$ cat src/rtl/traffic_pkg.sv
// Shared types for the intersection controller: signal-head colours, FSM phases,
// default timing and the phase-to-light lookup used by every signal head.
package traffic_pkg;

    typedef enum logic [1:0] {
        RED    = 2'd0,
        GREEN  = 2'd1,
        YELLOW = 2'd2
    } light_t;

    typedef enum logic [2:0] {
        NS_G = 3'd0,
        NS_Y = 3'd1,
        AR_A = 3'd2,
        EW_G = 3'd3,
        EW_Y = 3'd4,
        AR_B = 3'd5
    } phase_t;

    localparam int DEF_GREEN_CYC  = 8;
    localparam int DEF_YELLOW_CYC = 3;
    localparam int DEF_ALLRED_CYC = 2;
    localparam int DEF_WALK_CYC   = 6;
    localparam int DEF_CNT_W      = 8;

    // Each head is non-RED only in its own green/yellow phase, so two greens can never coexist.
    function automatic light_t head_light(input phase_t p, input logic is_ns);
        light_t l;
        case (p)
            NS_G:    l = is_ns ? GREEN  : RED;
            NS_Y:    l = is_ns ? YELLOW : RED;
            EW_G:    l = is_ns ? RED    : GREEN;
            EW_Y:    l = is_ns ? RED    : YELLOW;
            default: l = RED;
        endcase
        return l;
    endfunction

endpackage

$ cat src/rtl/intersection_ctrl_phase_timer.sv
// Down-counting phase timer: expire flags the tick on which the count sits at zero;
// a load reprograms the count on that same edge.
module phase_timer #(
    parameter int               CNT_W   = 8,
    parameter logic [CNT_W-1:0] RST_VAL = '0
) (
    input  logic             clk,
    input  logic             rst,
    input  logic             tick,
    input  logic             load,
    input  logic [CNT_W-1:0] value,
    output logic             expire
);

    logic [CNT_W-1:0] r_cnt;

    assign expire = tick && (r_cnt == {CNT_W{1'b0}});

    always_ff @(posedge clk or posedge rst) begin
        if (rst) begin
            r_cnt <= RST_VAL;
        end else if (load) begin
            r_cnt <= value;
        end else if (tick && (r_cnt != {CNT_W{1'b0}})) begin
            r_cnt <= r_cnt - {{(CNT_W-1){1'b0}}, 1'b1};
        end else begin
            r_cnt <= r_cnt;
        end
    end

endmodule

$ cat src/rtl/intersection_ctrl.sv
// Two-way intersection sequencer with all-red clearance and demand-based green extension.
// Optional pedestrian WALK service in the all-red phases when PED_WALK_EN is defined.
module intersection_ctrl
    import traffic_pkg::*;
#(
    parameter int GREEN_CYC  = DEF_GREEN_CYC,
    parameter int YELLOW_CYC = DEF_YELLOW_CYC,
    parameter int ALLRED_CYC = DEF_ALLRED_CYC,
    parameter int WALK_CYC   = DEF_WALK_CYC,
    parameter int CNT_W      = DEF_CNT_W
) (
    input  logic   clk,
    input  logic   rst,
    input  logic   tick,
    input  logic   ns_car,
    input  logic   ew_car,
    input  logic   ped_req,
    output light_t ns_light,
    output light_t ew_light,
    output logic   walk,
    output logic   ped_ack,
    output phase_t phase
);

    phase_t           r_phase;
    light_t           r_ns_light;
    light_t           r_ew_light;
    logic             r_walk;
    logic             r_ped_ack;
    phase_t           w_next_phase;
    logic             w_expire;
    logic             w_ped_pend;
    logic             w_ped_take;
    logic [CNT_W-1:0] w_load_val;

    phase_timer #(
        .CNT_W   (CNT_W),
        .RST_VAL (CNT_W'(ALLRED_CYC - 1))
    ) u_timer (
        .clk    (clk),
        .rst    (rst),
        .tick   (tick),
        .load   (w_expire),
        .value  (w_load_val),
        .expire (w_expire)
    );

`ifdef PED_WALK_EN
    logic r_ped_pend;

    // A request arriving on the accepting edge survives the clear and is served next time.
    always_ff @(posedge clk or posedge rst) begin
        if (rst) begin
            r_ped_pend <= 1'b0;
        end else begin
            r_ped_pend <= ped_req | (r_ped_pend & ~w_ped_take);
        end
    end

    assign w_ped_pend = r_ped_pend;
`else
    logic w_unused_ped;

    assign w_unused_ped = ped_req;
    assign w_ped_pend   = 1'b0;
`endif

    always_comb begin
        case (r_phase)
            NS_G:    w_next_phase = (ew_car || w_ped_pend) ? NS_Y : NS_G;
            NS_Y:    w_next_phase = AR_A;
            AR_A:    w_next_phase = EW_G;
            EW_G:    w_next_phase = (ns_car || w_ped_pend) ? EW_Y : EW_G;
            EW_Y:    w_next_phase = AR_B;
            AR_B:    w_next_phase = NS_G;
            default: w_next_phase = AR_B;
        endcase
    end

    assign w_ped_take = w_expire && w_ped_pend &&
                        ((w_next_phase == AR_A) || (w_next_phase == AR_B));

    always_comb begin
        case (w_next_phase)
            NS_G, EW_G: w_load_val = CNT_W'(GREEN_CYC - 1);
            NS_Y, EW_Y: w_load_val = CNT_W'(YELLOW_CYC - 1);
            AR_A, AR_B: w_load_val = w_ped_take ? CNT_W'(WALK_CYC - 1) : CNT_W'(ALLRED_CYC - 1);
            default:    w_load_val = CNT_W'(ALLRED_CYC - 1);
        endcase
    end

    // Lights and walk are recomputed from the phase being entered, so they move on the expiring edge.
    always_ff @(posedge clk or posedge rst) begin
        if (rst) begin
            r_phase    <= AR_B;
            r_ns_light <= RED;
            r_ew_light <= RED;
            r_walk     <= 1'b0;
            r_ped_ack  <= 1'b0;
        end else begin
            r_ped_ack <= w_ped_take;
            if (w_expire) begin
                r_phase    <= w_next_phase;
                r_ns_light <= head_light(w_next_phase, 1'b1);
                r_ew_light <= head_light(w_next_phase, 1'b0);
                r_walk     <= w_ped_take;
            end else begin
                r_phase    <= r_phase;
                r_ns_light <= r_ns_light;
                r_ew_light <= r_ew_light;
                r_walk     <= r_walk;
            end
        end
    end

    assign phase    = r_phase;
    assign ns_light = r_ns_light;
    assign ew_light = r_ew_light;
    assign walk     = r_walk;
    assign ped_ack  = r_ped_ack;

endmodule
$ cat config.mk
export PLATFORM = asap7
export DESIGN_NAME = intersection_ctrl
export DESIGN_NICKNAME = d
export VERILOG_FILES = /design/src/rtl/traffic_pkg.sv /design/src/rtl/intersection_ctrl_phase_timer.sv /design/src/rtl/intersection_ctrl.sv
export SDC_FILE = /design/constraint.sdc
export NUM_CORES = 1
export LEC_CHECK = 0
export ABC_AREA = 1
export BUFFER_PORTS_ARGS = -buffer_cell BUFx4_ASAP7_75t_R
export CAP_MARGIN = 20
export CORE_ASPECT_RATIO = 2
export CORE_MARGIN = 2.5
export CORE_UTILIZATION = 52
export CORNER = WC
export CTS_CLUSTER_SIZE = 12
export DETAILED_ROUTE_END_ITERATION = 16
export GPL_TIMING_DRIVEN = 0
export MAX_ROUTING_LAYER = M5
export PLACE_DENSITY = 0.75
export SLEW_MARGIN = 40
export SYNTH_ARGS = -nofsm -noshare
export SYNTH_HDL_FRONTEND = slang
export SYNTH_HIERARCHICAL = 1
export SYNTH_MINIMUM_KEEP_SIZE = 0
export SYNTH_SLANG_ARGS = --single-unit
$ cat constraint.sdc
# times in ps, capacitances in fF
create_clock -name clk -period 455 [get_ports clk]
set_input_delay 68.25 -clock clk [delete_from_list [all_inputs] [get_ports clk]]
set_output_delay 68.25 -clock clk [all_outputs]
set_load 1 [all_outputs]
==> flow_summary.json, run 1 <==
{
  "die_area_sq_um": 119.7,
  "synth_seq_area_share": 0.3272,
  "final_cell_mix": "INVx1, DFFASRHQNx1, TIEHIx1",
  "die_w_microns": 9.087,
  "finalWirelength_microns": 313,
  "clkPwrFrac": 0.096,
  "cp-startpoint": "u_timer/r_cnt[5]$_DFFE_PP0P_",
  "p_sw_w": 0.0001030,
  "clkTransAtPathRegs_ps": 46,
  "drt-m2-wl_microns": 84,
  "grt.overflow.total": 0,
  "drv_slew": 0,
  "cts-buffers-inserted": 3,
  "ioPinCount": 15,
  "crit_path_max_fanout": 10,
  "ys_ff_latch": 15,
  "synth_area_leaders": "DFFASRHQNx1, OAI21x1, AOI21x1, NAND2x1, NOR2x1",
  "cp_cell_sequence": "NAND2x2, NOR2x2, AND3x1, BUFx2, INVx3, OA21x2, AOI21x1, OAI21x1",
  "root_buffer": "BUFx2",
  "finalPower_w": 0.0002350,
  "status": "complete, no violations",
  "grt_pass1_vias": 1145,
  "cts.sink_count": 15,
  "drive_gt1_frac": 0.3353,
  "reg2reg_depth": 8,
  "worstSetupPathType": "reg -> reg",
  "cp-start-kind": "register",
  "crit_slowest_cell": "DFFASRHQNx1",
  "start_util": 0.5554,
  "finClkSkew_ps": 6.945,
  "core_sq_um": 31.29,
  "topRoutingLayerUsed": "M5",
  "grt_pass1_wl_microns": 523,
  "rsz0062_at_grt": "no",
  "p_leak_nw": 223.9,
  "max_freq_mhz": 2304,
  "htree_levels": 1,
  "relSlewSlack": 0.5216,
  "min_path_type": "in -> async",
  "synth.avg_cell_area_sq_um": 0.1327,
  "num_rows": 29,
  "drt-wirelength-per-cell_microns": 1.373,
  "cts_tree": "built",
  "ys_warn_count": 33,
  "multi_input_area_sq_um": 9.535,
  "max-vdd-ir-drop_mv": 2.766,
  "dr_wl_m3_microns": 191,
  "worstMarginPinSlew_ps": 153.1,
  "p_int_w": 0.0001318,
  "grt_use_total": 0.04416,
  "placed_area_sq_um": 21.04,
  "ff_latch_area_sq_um": 5.686,
  "switching_share": 0.4384,
  "die_height_microns": 13.17,
  "critPathBufInv": 2,
  "power_frac_seq": 0.275,
  "crit-reg2reg-capture": "u_timer/r_cnt[2]$_DFFE_PP0P_",
  "n_antenna_cell": 0,
  "crit_family": "flip-flops",
  "routed-via-count": 1099,
  "dp_hpwl_microns": 271.3,
  "num-fill-cells": 196,
  "grt_max_degree": 11,
  "finalHoldViolations": 0,
  "synthCells": 131,
  "endpoint_kind": "register",
  "powerDensity_nw_per_um2": 10760,
  "fin_util": 0.6980,
  "clock_latency_ps": 65,
  "post-route-period-util": 0.9541,
  "syn-cell-area_sq_um": 17.38,
  "drtAntennaViolNets": 0,
  "crit_arrival_ps": 466,
  "final_nets": 177,
  "rrSetupSlack_ps": 21,
  "cts_buffer_depth": 2,
  "critPathRequiredTime_ps": 486,
  "timing.rr.start": "u_timer/r_cnt[5]$_DFFE_PP0P_",
  "synth_top_area_share": 0.3272,
  "syn2layout_area_growth_pct": 25.67,
  "fin_crit_ps": 434.1,
  "drc": 0,
  "firstDrtPassIters": 3,
  "wl_m4_microns": 29,
  "setup_violations": 0,
  "gp_congestion": 0.5911,
  "finalInstanceArea_sq_um": 21.84,
  "yosysTopAreaCell": "DFFASRHQNx1",
  "ctsHoldBuffers": 0,
  "drv_cap": 0,
  "ys_types": 31,
  "drt_iter0_drc": 15,
  "power_frac_comb": 0.629,
  "via_per_inst": 4.820,
  "portBuffers": 11,
  "critPathMaxStageDelay_ps": 117
}
[power by group through the flow]
| stage | combinational, W | clock, W | sequential, W |
|---|---|---|---|
| 2_1_floorplan | 0.000118 | 0 | 0.0000673 |
| 3_3_place_gp | 0.000139 | 0 | 0.0000691 |
| 3_5_place_dp | 0.000140 | 0 | 0.0000695 |
| 4_1_cts | 0.000149 | 0.0000231 | 0.0000648 |
| 5_1_grt | 0.000156 | 0.0000242 | 0.0000659 |
| 6_report | 0.000148 | 0.0000225 | 0.0000646 |
[repair_timing]
| item | CTS | global route |
|---|---|---|
| setup buffers | 5 | 0 |
| gates resized for setup | 0 | 1 |
| gates cloned | 0 | 0 |
| endpoints found under the setup margin | 6 | 5 |
[metal layers]
metal  global-route usage  vias to the layer above
M7                      -                        -
M6                      -                        0
M5               0.008905                        0
M4                0.01981                       11
M3                0.08216                       33
M2                0.05064                      589
M1                      -                      466
[registers in the layout (all words and copies together) (netlist names)]
register	cells
u_timer/r_cnt	8
ns_light	2
phase	3
ew_light	2
[cell families (layout without fill, tap and decap cells)]
kind of cell,after synthesis,count (layout),share of synthesized area
buffers and inverters,27,47,0.1166
AOI/OAI and AO/OA,35,35,0.2374
and+or+nand+nor,50,50,0.3020
xor gates and xnor gates,1,1,0.009228
DFF,15,15,0.3272
other,3,22,0.007550
[synthesized netlist by cell type]
cell type    number
INVx3             1
INVx1            16
BUFx12f           2
OAI21x1          13
NAND2x1          11
NOR2x2            5
AND2x2            8
TIELOx1           1
AO21x2            1
NAND2x2           5
XOR2x2            1
INVx4             1
AND2x4            1
OR3x1             2
AO211x2           1
AOI21x1          11
AND4x1            1
NOR2x1           11
NAND3x1           2
INVx8             2
BUFx2             4
OAI22x1           2
INVx2             1
DFFASRHQNx1      15
OR2x2             1
AO21x1            4
TIEHIx1           2
OA21x2            2
AND3x1            2
AOI22x1           1
NOR3x1            1
[stage by stage]
step                      hold WS, ps  setup TNS [ps]  cells  setup slack [ps]
after floorplan                 64.79               0    150             26.04
after global placement          83.37          -15.74    219            -5.133
after detailed placement        84.40          -38.19    219            -9.944
after CTS                       28.57               0    228             9.479
after global routing            27.07               0    228             2.913
final                           29.96               0    228             20.88
[worst max path at each step]
stage                                        end  slack (ps)  cells past startpoint
finish              u_timer/r_cnt[2]$_DFFE_PP0P_          21                      8
global placement    u_timer/r_cnt[3]$_DFFE_PP0P_          -5                      8
CTS                 u_timer/r_cnt[2]$_DFFE_PP0P_           9                      8
detailed placement  u_timer/r_cnt[3]$_DFFE_PP0P_         -10                      8
global route        u_timer/r_cnt[2]$_DFFE_PP0P_           3                      8
floorplan           u_timer/r_cnt[1]$_DFFE_PP0P_          26                      8
[final cells by class]
class | count | area share
multi-input combinational | 86 | 0.4366
sequential | 15 | 0.2603
tap | 58 | 0.07744
timing repair buffer | 16 | 0.06809
inverter | 21 | 0.05674
tie | 22 | 0.04406
buffer | 6 | 0.03738
clock buffer | 4 | 0.01936
Note: power is estimated with default switching activity, not from simulation.
==> run 2: changes to the inputs <==
--- a/config.mk
+++ b/config.mk
@@ -8,18 +8,18 @@
 export ABC_AREA = 1
 export BUFFER_PORTS_ARGS = -buffer_cell BUFx4_ASAP7_75t_R
 export CAP_MARGIN = 20
+export CELL_PAD_IN_SITES_DETAIL_PLACEMENT = 0
+export CELL_PAD_IN_SITES_GLOBAL_PLACEMENT = 1
 export CORE_ASPECT_RATIO = 2
 export CORE_MARGIN = 2.5
-export CORE_UTILIZATION = 52
+export CORE_UTILIZATION = 41
 export CORNER = WC
 export CTS_CLUSTER_SIZE = 12
 export DETAILED_ROUTE_END_ITERATION = 16
 export GPL_TIMING_DRIVEN = 0
 export MAX_ROUTING_LAYER = M5
-export PLACE_DENSITY = 0.75
+export PLACE_DENSITY = 0.74
 export SLEW_MARGIN = 40
 export SYNTH_ARGS = -nofsm -noshare
 export SYNTH_HDL_FRONTEND = slang
-export SYNTH_HIERARCHICAL = 1
-export SYNTH_MINIMUM_KEEP_SIZE = 0
 export SYNTH_SLANG_ARGS = --single-unit
==> run 2 against run 1 <==
Sequential share of layout area grew 3.0 points. First-iteration DRC count shrank 53%. Flip-flop and latch count is the same. Clock power is essentially flat. Combinational power shrank 57%. Power shrank 42%. Count of clock-buffer cells in the layout is the same. Largest power group unchanged. Maximum frequency grew 16%.
==> flow_summary.json, run 2 <==
{
  "rsz0062_at_grt": "no",
  "cts_tree": "built",
  "ctsHoldBuffers": 0,
  "worstMarginPinSlew_ps": 110.9,
  "clkPwrFrac": 0.166,
  "powerDensity_nw_per_um2": 6982,
  "status": "complete, no violations",
  "synth_seq_area_share": 0.3631,
  "crit_arrival_ps": 415,
  "num-fill-cells": 215,
  "die_height_microns": 13.74,
  "n_antenna_cell": 0,
  "final_cell_mix": "NAND2x1, DFFASRHQNx1, TIEHIx1",
  "drive_gt1_frac": 0.3333,
  "endpoint_kind": "register",
  "core_sq_um": 36.16,
  "gp_congestion": 0.5461,
  "synth_area_leaders": "DFFASRHQNx1, NAND2x1, NOR2x1, OAI21x1, INVx1",
  "critPathRequiredTime_ps": 496,
  "finClkSkew_ps": 5.932,
  "grt_use_total": 0.03702,
  "hold_slack_ps": 29.24,
  "grt.overflow.total": 0,
  "syn2layout_area_growth_pct": 25.05,
  "grt_pass1_vias": 1004,
  "ctsResizeCount": 0,
  "fin_crit_ps": 374.1,
  "cts-buffers-inserted": 3,
  "synth.top_cells.by_count": "DFFASRHQNx1, INVx1, NAND2x1",
  "drv_cap": 0,
  "cp-start-kind": "register",
  "async_reset_ff_frac": 1.000,
  "p_leak_nw": 204.7,
  "drv_slew": 0,
  "finalWirelength_microns": 280,
  "htree_levels": 1,
  "ys_ff_latch": 15,
  "grt_max_degree": 16,
  "postCtsSetupBuffers": 0,
  "crit_path_max_fanout": 8,
  "final_nets": 151,
  "ys_warn_count": 1,
  "portBuffers": 10,
  "drt_iter0_drc": 7,
  "synthFlopType": "DFFASRHQNx1",
  "firstDrtPassIters": 2,
  "power_frac_comb": 0.468,
  "finalSetupTns_ps": 0,
  "largest_reg_flops": 8,
  "p_sw_w": 0.00005700,
  "relSlewSlack": 0.6534,
  "die_area_sq_um": 128.7,
  "post-route-period-util": 0.8223,
  "setup_violations": 0,
  "finalHoldViolations": 0,
  "syn-cell-area_sq_um": 15.66,
  "root_buffer": "BUFx2",
  "ioPinCount": 15,
  "via_per_inst": 4.641,
  "drc": 0,
  "power_frac_seq": 0.366,
  "cts.sink_count": 15,
  "placed_cells": 202,
  "finalInstanceArea_sq_um": 19.58,
  "drtAntennaViolNets": 0,
  "synth.avg_cell_area_sq_um": 0.1362,
  "ys_types": 30,
  "clkTransAtPathRegs_ps": 45,
  "clock_latency_ps": 65,
  "min_path_type": "in -> async",
  "drt-wirelength-per-cell_microns": 1.359,
  "p_int_w": 0.00007952,
  "multi_input_area_sq_um": 8.413,
  "instances_no_fill": 206,
  "yosysTopAreaCell": "DFFASRHQNx1",
  "routed-via-count": 956,
  "die_w_microns": 9.369,
  "max_freq_mhz": 2673,
  "finalPower_w": 0.0001367,
  "switching_share": 0.4169,
  "num_rows": 31,
  "start_util": 0.4331,
  "worstSetupPathType": "reg -> reg",
  "synth_top_area_share": 0.3631,
  "max-vdd-ir-drop_mv": 1.960,
  "ff_latch_area_sq_um": 5.686,
  "regMostFlops": "u_timer.r_cnt",
  "placed_area_sq_um": 19.16,
  "cts_buffer_depth": 2,
  "synthCells": 115,
  "dp_hpwl_microns": 242.2,
  "grt_pass1_wl_microns": 468
}
==> run 2: cell types whose count changed after synthesis, moves of 3 or more <==
cell     change
AOI21x1      -8
OAI21x1      -5
NAND2x1      +4
NAND2x2      -3
NOR2x1       +3
NOR2x2       -3
OA21x2       +3
==> run 2: power groups by stage <==
stage               registers [W]  clock network (W)  logic (W)
finish                  0.0000500          0.0000227  0.0000640
global route            0.0000510          0.0000241  0.0000678
CTS                     0.0000503          0.0000231  0.0000647
detailed placement      0.0000511                  0  0.0000644
global placement        0.0000508                  0  0.0000634
floorplan               0.0000494                  0  0.0000550
==> run 2: cell families after synthesis <==
| family | Yosys count | synth area share |
|---|---|---|
| DFF | 15 | 0.3631 |
| and+or+nand+nor | 51 | 0.3603 |
| AOI/OAI and AO/OA | 24 | 0.1769 |
| buffers and inverters | 23 | 0.09404 |
| other | 2 | 0.005587 |
==> run 2: cell type report <==
class | instances | area share
Buffer | 4 | 0.02532
Clock buffer | 4 | 0.02159
Inverter | 19 | 0.05063
Multi-Input combinational cell | 75 | 0.4296
Sequential cell | 15 | 0.2904
Tap cell | 62 | 0.09233
Tie cell | 17 | 0.03797
Timing Repair Buffer | 10 | 0.05212
==> run 2: metrics by stage <==
stage          setup slack [ps]  utilization
2_1_floorplan             103.7            -
3_5_place_dp              79.92       0.5298
6_report                  80.86       0.5415
4_1_cts                   79.66       0.5415
5_1_grt                   61.81       0.5415
3_3_place_gp              83.86       0.5294
==> run 2: worst paths after layout <==
path                                              startpoint                      endpoint  slack (ps)  depth (start not counted)
worst max-delay path            u_timer.r_cnt[1]$_DFFE_PP0P_  u_timer.r_cnt[1]$_DFFE_PP0P_          81                          5
worst min-delay path                                     rst       ns_light[1]$_DFFE_PP0P_          29                          2
worst max register to register  u_timer.r_cnt[1]$_DFFE_PP0P_  u_timer.r_cnt[1]$_DFFE_PP0P_          81                          5
worst min register to register  u_timer.r_cnt[6]$_DFFE_PP0P_  u_timer.r_cnt[6]$_DFFE_PP0P_          99                          1
max in group asynchronous                                rst  u_timer.r_cnt[0]$_DFFE_PP1P_         358                          2
min in group clk                                        tick  u_timer.r_cnt[0]$_DFFE_PP1P_          34                          3
==> run 2: critical path: stages (launching register included) <==
cell and delay [ps]:
DFFASRHQNx1 136, NAND3x2 57, NOR3x2 46, NAND3x2 52, NOR2x1 35, OAI21x1 22
==> run 2: per-layer routing <==
metal | wire (microns) | track usage | up-vias
M5 | 12 | 0.01227 | 0
M2 | 71 | 0.03985 | 524
M1 | - | - | 392
M3 | 177 | 0.07091 | 27
M6 | 0 | - | 0
M7 | 0 | - | -
M4 | 18 | 0.01232 | 13
==> run 3: changes to the inputs <==
--- a/config.mk
+++ b/config.mk
@@ -5,20 +5,19 @@
 export SDC_FILE = /design/constraint.sdc
 export NUM_CORES = 1
 export LEC_CHECK = 0
-export ABC_AREA = 1
+export ABC_AREA = 0
 export BUFFER_PORTS_ARGS = -buffer_cell BUFx4_ASAP7_75t_R
 export CAP_MARGIN = 20
 export CELL_PAD_IN_SITES_DETAIL_PLACEMENT = 0
 export CELL_PAD_IN_SITES_GLOBAL_PLACEMENT = 1
-export CORE_ASPECT_RATIO = 2
 export CORE_MARGIN = 2.5
-export CORE_UTILIZATION = 41
+export CORE_UTILIZATION = 44
 export CORNER = WC
 export CTS_CLUSTER_SIZE = 12
 export DETAILED_ROUTE_END_ITERATION = 16
 export GPL_TIMING_DRIVEN = 0
 export MAX_ROUTING_LAYER = M5
-export PLACE_DENSITY = 0.74
+export PLACE_DENSITY = 0.77
 export SLEW_MARGIN = 40
 export SYNTH_ARGS = -nofsm -noshare
 export SYNTH_HDL_FRONTEND = slang
==> constraint.sdc (replaced) <==
# times in ps, capacitances in fF
create_clock -name clk -period 390 [get_ports clk]
set_input_delay 58.5 -clock clk [delete_from_list [all_inputs] [get_ports clk]]
set_output_delay 58.5 -clock clk [all_outputs]
set_load 1 [all_outputs]
==> run 3 against run 2 <==
Global-route usage is 0.20 points lower. Flip-flop and latch count stayed put. Largest cell class is now flip-flops and latches. Synthesized cell count is 24% lower. Highest routed layer unchanged. Maximum frequency is 0.35% lower.
==> flow_summary.json, run 3 <==
{
  "num_rows": 18,
  "drt-m2-wl_microns": 90,
  "status": "complete, no violations",
  "htree_levels": 1,
  "root_buffer": "BUFx2",
  "grt_max_degree": 16,
  "final_nets": 127,
  "drive_gt1_frac": 0.3833,
  "num-fill-cells": 146,
  "synth_top_area_share": 0.4610,
  "finalPower_w": 0.0001037,
  "cts_buffer_depth": 2,
  "final_cell_mix": "DFFASRHQNx1, TIEHIx1, INVx1",
  "die_area_sq_um": 106.0,
  "drv_cap": 0,
  "p_leak_nw": 177.8,
  "portBuffers": 11,
  "placed_area_sq_um": 15.18,
  "cts-buffers-inserted": 3,
  "p_int_w": 0.00007091,
  "grt.overflow.total": 0,
  "clock_latency_ps": 65,
  "synth_area_leaders": "DFFASRHQNx1, AND2x2, AOI21x1, INVx1, AO21x1",
  "max-vdd-ir-drop_mv": 4.657,
  "clkPwrFrac": 0.254,
  "via_per_inst": 5.353,
  "power_frac_seq": 0.482,
  "synthCells": 87,
  "finalSetupTns_ps": 0,
  "placed_cells": 149,
  "syn2layout_area_growth_pct": 28.37,
  "wl_m4_microns": 16,
  "worstSetupPathType": "reg -> reg",
  "grt_pass1_wl_microns": 368,
  "async_reset_ff_frac": 1.000,
  "grt_use_total": 0.03500,
  "max_freq_mhz": 2664,
  "ioPinCount": 15,
  "finClkSkew_ps": 5.765,
  "gp_congestion": 0.4927,
  "grt_pass1_vias": 794,
  "routed-via-count": 835,
  "yosysTopAreaCell": "DFFASRHQNx1",
  "n_antenna_cell": 0,
  "cp-start-kind": "register",
  "regMostFlops": "u_timer.r_cnt",
  "drtAntennaViolNets": 0,
  "start_util": 0.4845,
  "finalInstanceArea_sq_um": 15.83,
  "cts.sink_count": 15,
  "yosysMostFrequentCell": "DFFASRHQNx1",
  "power_frac_comb": 0.263,
  "relSlewSlack": 0.6448,
  "ctsHoldBuffers": 0,
  "ys_types": 27,
  "fin_crit_ps": 375.4,
  "worstMarginPinSlew_ps": 113.7,
  "synthFlopType": "DFFASRHQNx1",
  "clkTransAtPathRegs_ps": 45,
  "die_height_microns": 10.29,
  "switching_share": 0.3148,
  "setup.worst_path.end": "phase[2]$_DFFE_PP1P_",
  "ff_latch_area_sq_um": 5.686,
  "syn-cell-area_sq_um": 12.34,
  "finalWirelength_microns": 223,
  "timing.rr.start": "u_timer.r_cnt[2]$_DFFE_PP0P_",
  "core_sq_um": 25.46,
  "synth.avg_cell_area_sq_um": 0.1418,
  "endpoint_kind": "register",
  "largest_reg_flops": 8,
  "min_path_type": "in -> async",
  "drv_slew": 0,
  "drt_iter0_drc": 18,
  "critPathRequiredTime_ps": 427,
  "instances_no_fill": 156,
  "dp_hpwl_microns": 176.5,
  "rsz0062_at_grt": "no",
  "multi_input_area_sq_um": 5.628,
  "finalHoldViolations": 0,
  "cts_tree": "built",
  "ys_ff_latch": 15,
  "rrSetupSlack_ps": 15,
  "setup_violations": 0,
  "drc": 0,
  "crit-reg2reg-capture": "phase[2]$_DFFE_PP1P_",
  "synth.top_cells.by_count": "DFFASRHQNx1, INVx1, AND2x2",
  "post-route-period-util": 0.9627,
  "p_sw_w": 0.00003265,
  "crit_arrival_ps": 412,
  "dr_wl_m3_microns": 103,
  "synth_seq_area_share": 0.4610,
  "die_w_microns": 10.29,
  "powerDensity_nw_per_um2": 6552,
  "crit_path_max_fanout": 9,
  "reg2reg_depth": 5,
  "drt-wirelength-per-cell_microns": 1.429,
  "firstDrtPassIters": 2,
  "ys_warn_count": 1,
  "cp-startpoint": "u_timer.r_cnt[2]$_DFFE_PP0P_"
}
[run 3: cell families after synthesis]
group / Yosys count / synth area share
simple gates: 28 / 0.2364
compound gates: 22 / 0.1939
buf+inv: 18 / 0.07565
xor+xnor: 2 / 0.02600
flops: 15 / 0.4610
other cells: 2 / 0.007092
[run 3: metrics by stage]
stage / setup WS, ps / utilization / hold WS [ps]
floorplan: 18.85 / - / 79.74
global placement: 2.830 / 0.5956 / 84.73
detailed placement: 1.275 / 0.5962 / 85.66
CTS: 6.625 / 0.6191 / 19.96
global route: 2.428 / 0.6220 / 19.28
finish: 14.56 / 0.6220 / 20.30
[run 3: what timing repair did]
action	CTS	global route
gates resized for setup	0	0
setup buffers	2	1
setup endpoints to repair	1	1
[run 3: how the worst min path moves through the flow]
stage / from / end / slack (ps) / cells after the start
after floorplan: tick / u_timer.r_cnt[1]$_DFFE_PP0P_ / 80 / 2
after global placement: ew_light[0]$_DFFE_PP0P_ / ew_light[0]$_DFFE_PP0P_ / 85 / 1
after detailed placement: ew_light[0]$_DFFE_PP0P_ / ew_light[0]$_DFFE_PP0P_ / 86 / 1
after CTS: rst / ew_light[1]$_DFFE_PP0P_ / 20 / 2
after global routing: rst / u_timer.r_cnt[2]$_DFFE_PP0P_ / 19 / 2
final: rst / u_timer.r_cnt[6]$_DFFE_PP0P_ / 20 / 2
[run 3: final cells by class]
| class | count | area share |
|---|---|---|
| inverters | 14 | 0.04052 |
| well taps | 36 | 0.06630 |
| multi-input cells | 52 | 0.3554 |
| tie cells | 17 | 0.04696 |
| plain buffers | 4 | 0.01934 |
| flip-flops and latches | 15 | 0.3591 |
| repair buffers | 14 | 0.08564 |
| clock buffers | 4 | 0.02670 |
[run 3: power by group through the flow]
| stage | clock network, W | logic [W] | registers [W] |
|---|---|---|---|
| floorplan | 0 | 0.0000208 | 0.0000507 |
| CTS | 0.0000268 | 0.0000259 | 0.0000504 |
| detailed placement | 0 | 0.0000233 | 0.0000523 |
| global route | 0.0000281 | 0.0000288 | 0.0000508 |
| finish | 0.0000264 | 0.0000273 | 0.0000500 |
| global placement | 0 | 0.0000231 | 0.0000519 |
[run 3: critical path: stages (launching register included)]
cell         delay (ps)
DFFASRHQNx1         101
AND4x2               67
AND4x2               76
NAND3x2              35
OA21x2               48
AOI21x1              19
[run 3: per-layer routing]
| metal | GRT usage | share of wire | up-vias |
|---|---|---|---|
| M7 | - | 0 | - |
| M6 | - | 0 | 0 |
| M5 | 0.01496 | 0.054 | 0 |
| M4 | 0.01332 | 0.072 | 13 |
| M3 | 0.04951 | 0.46 | 26 |
| M2 | 0.05439 | 0.40 | 464 |
| M1 | - | - | 332 |
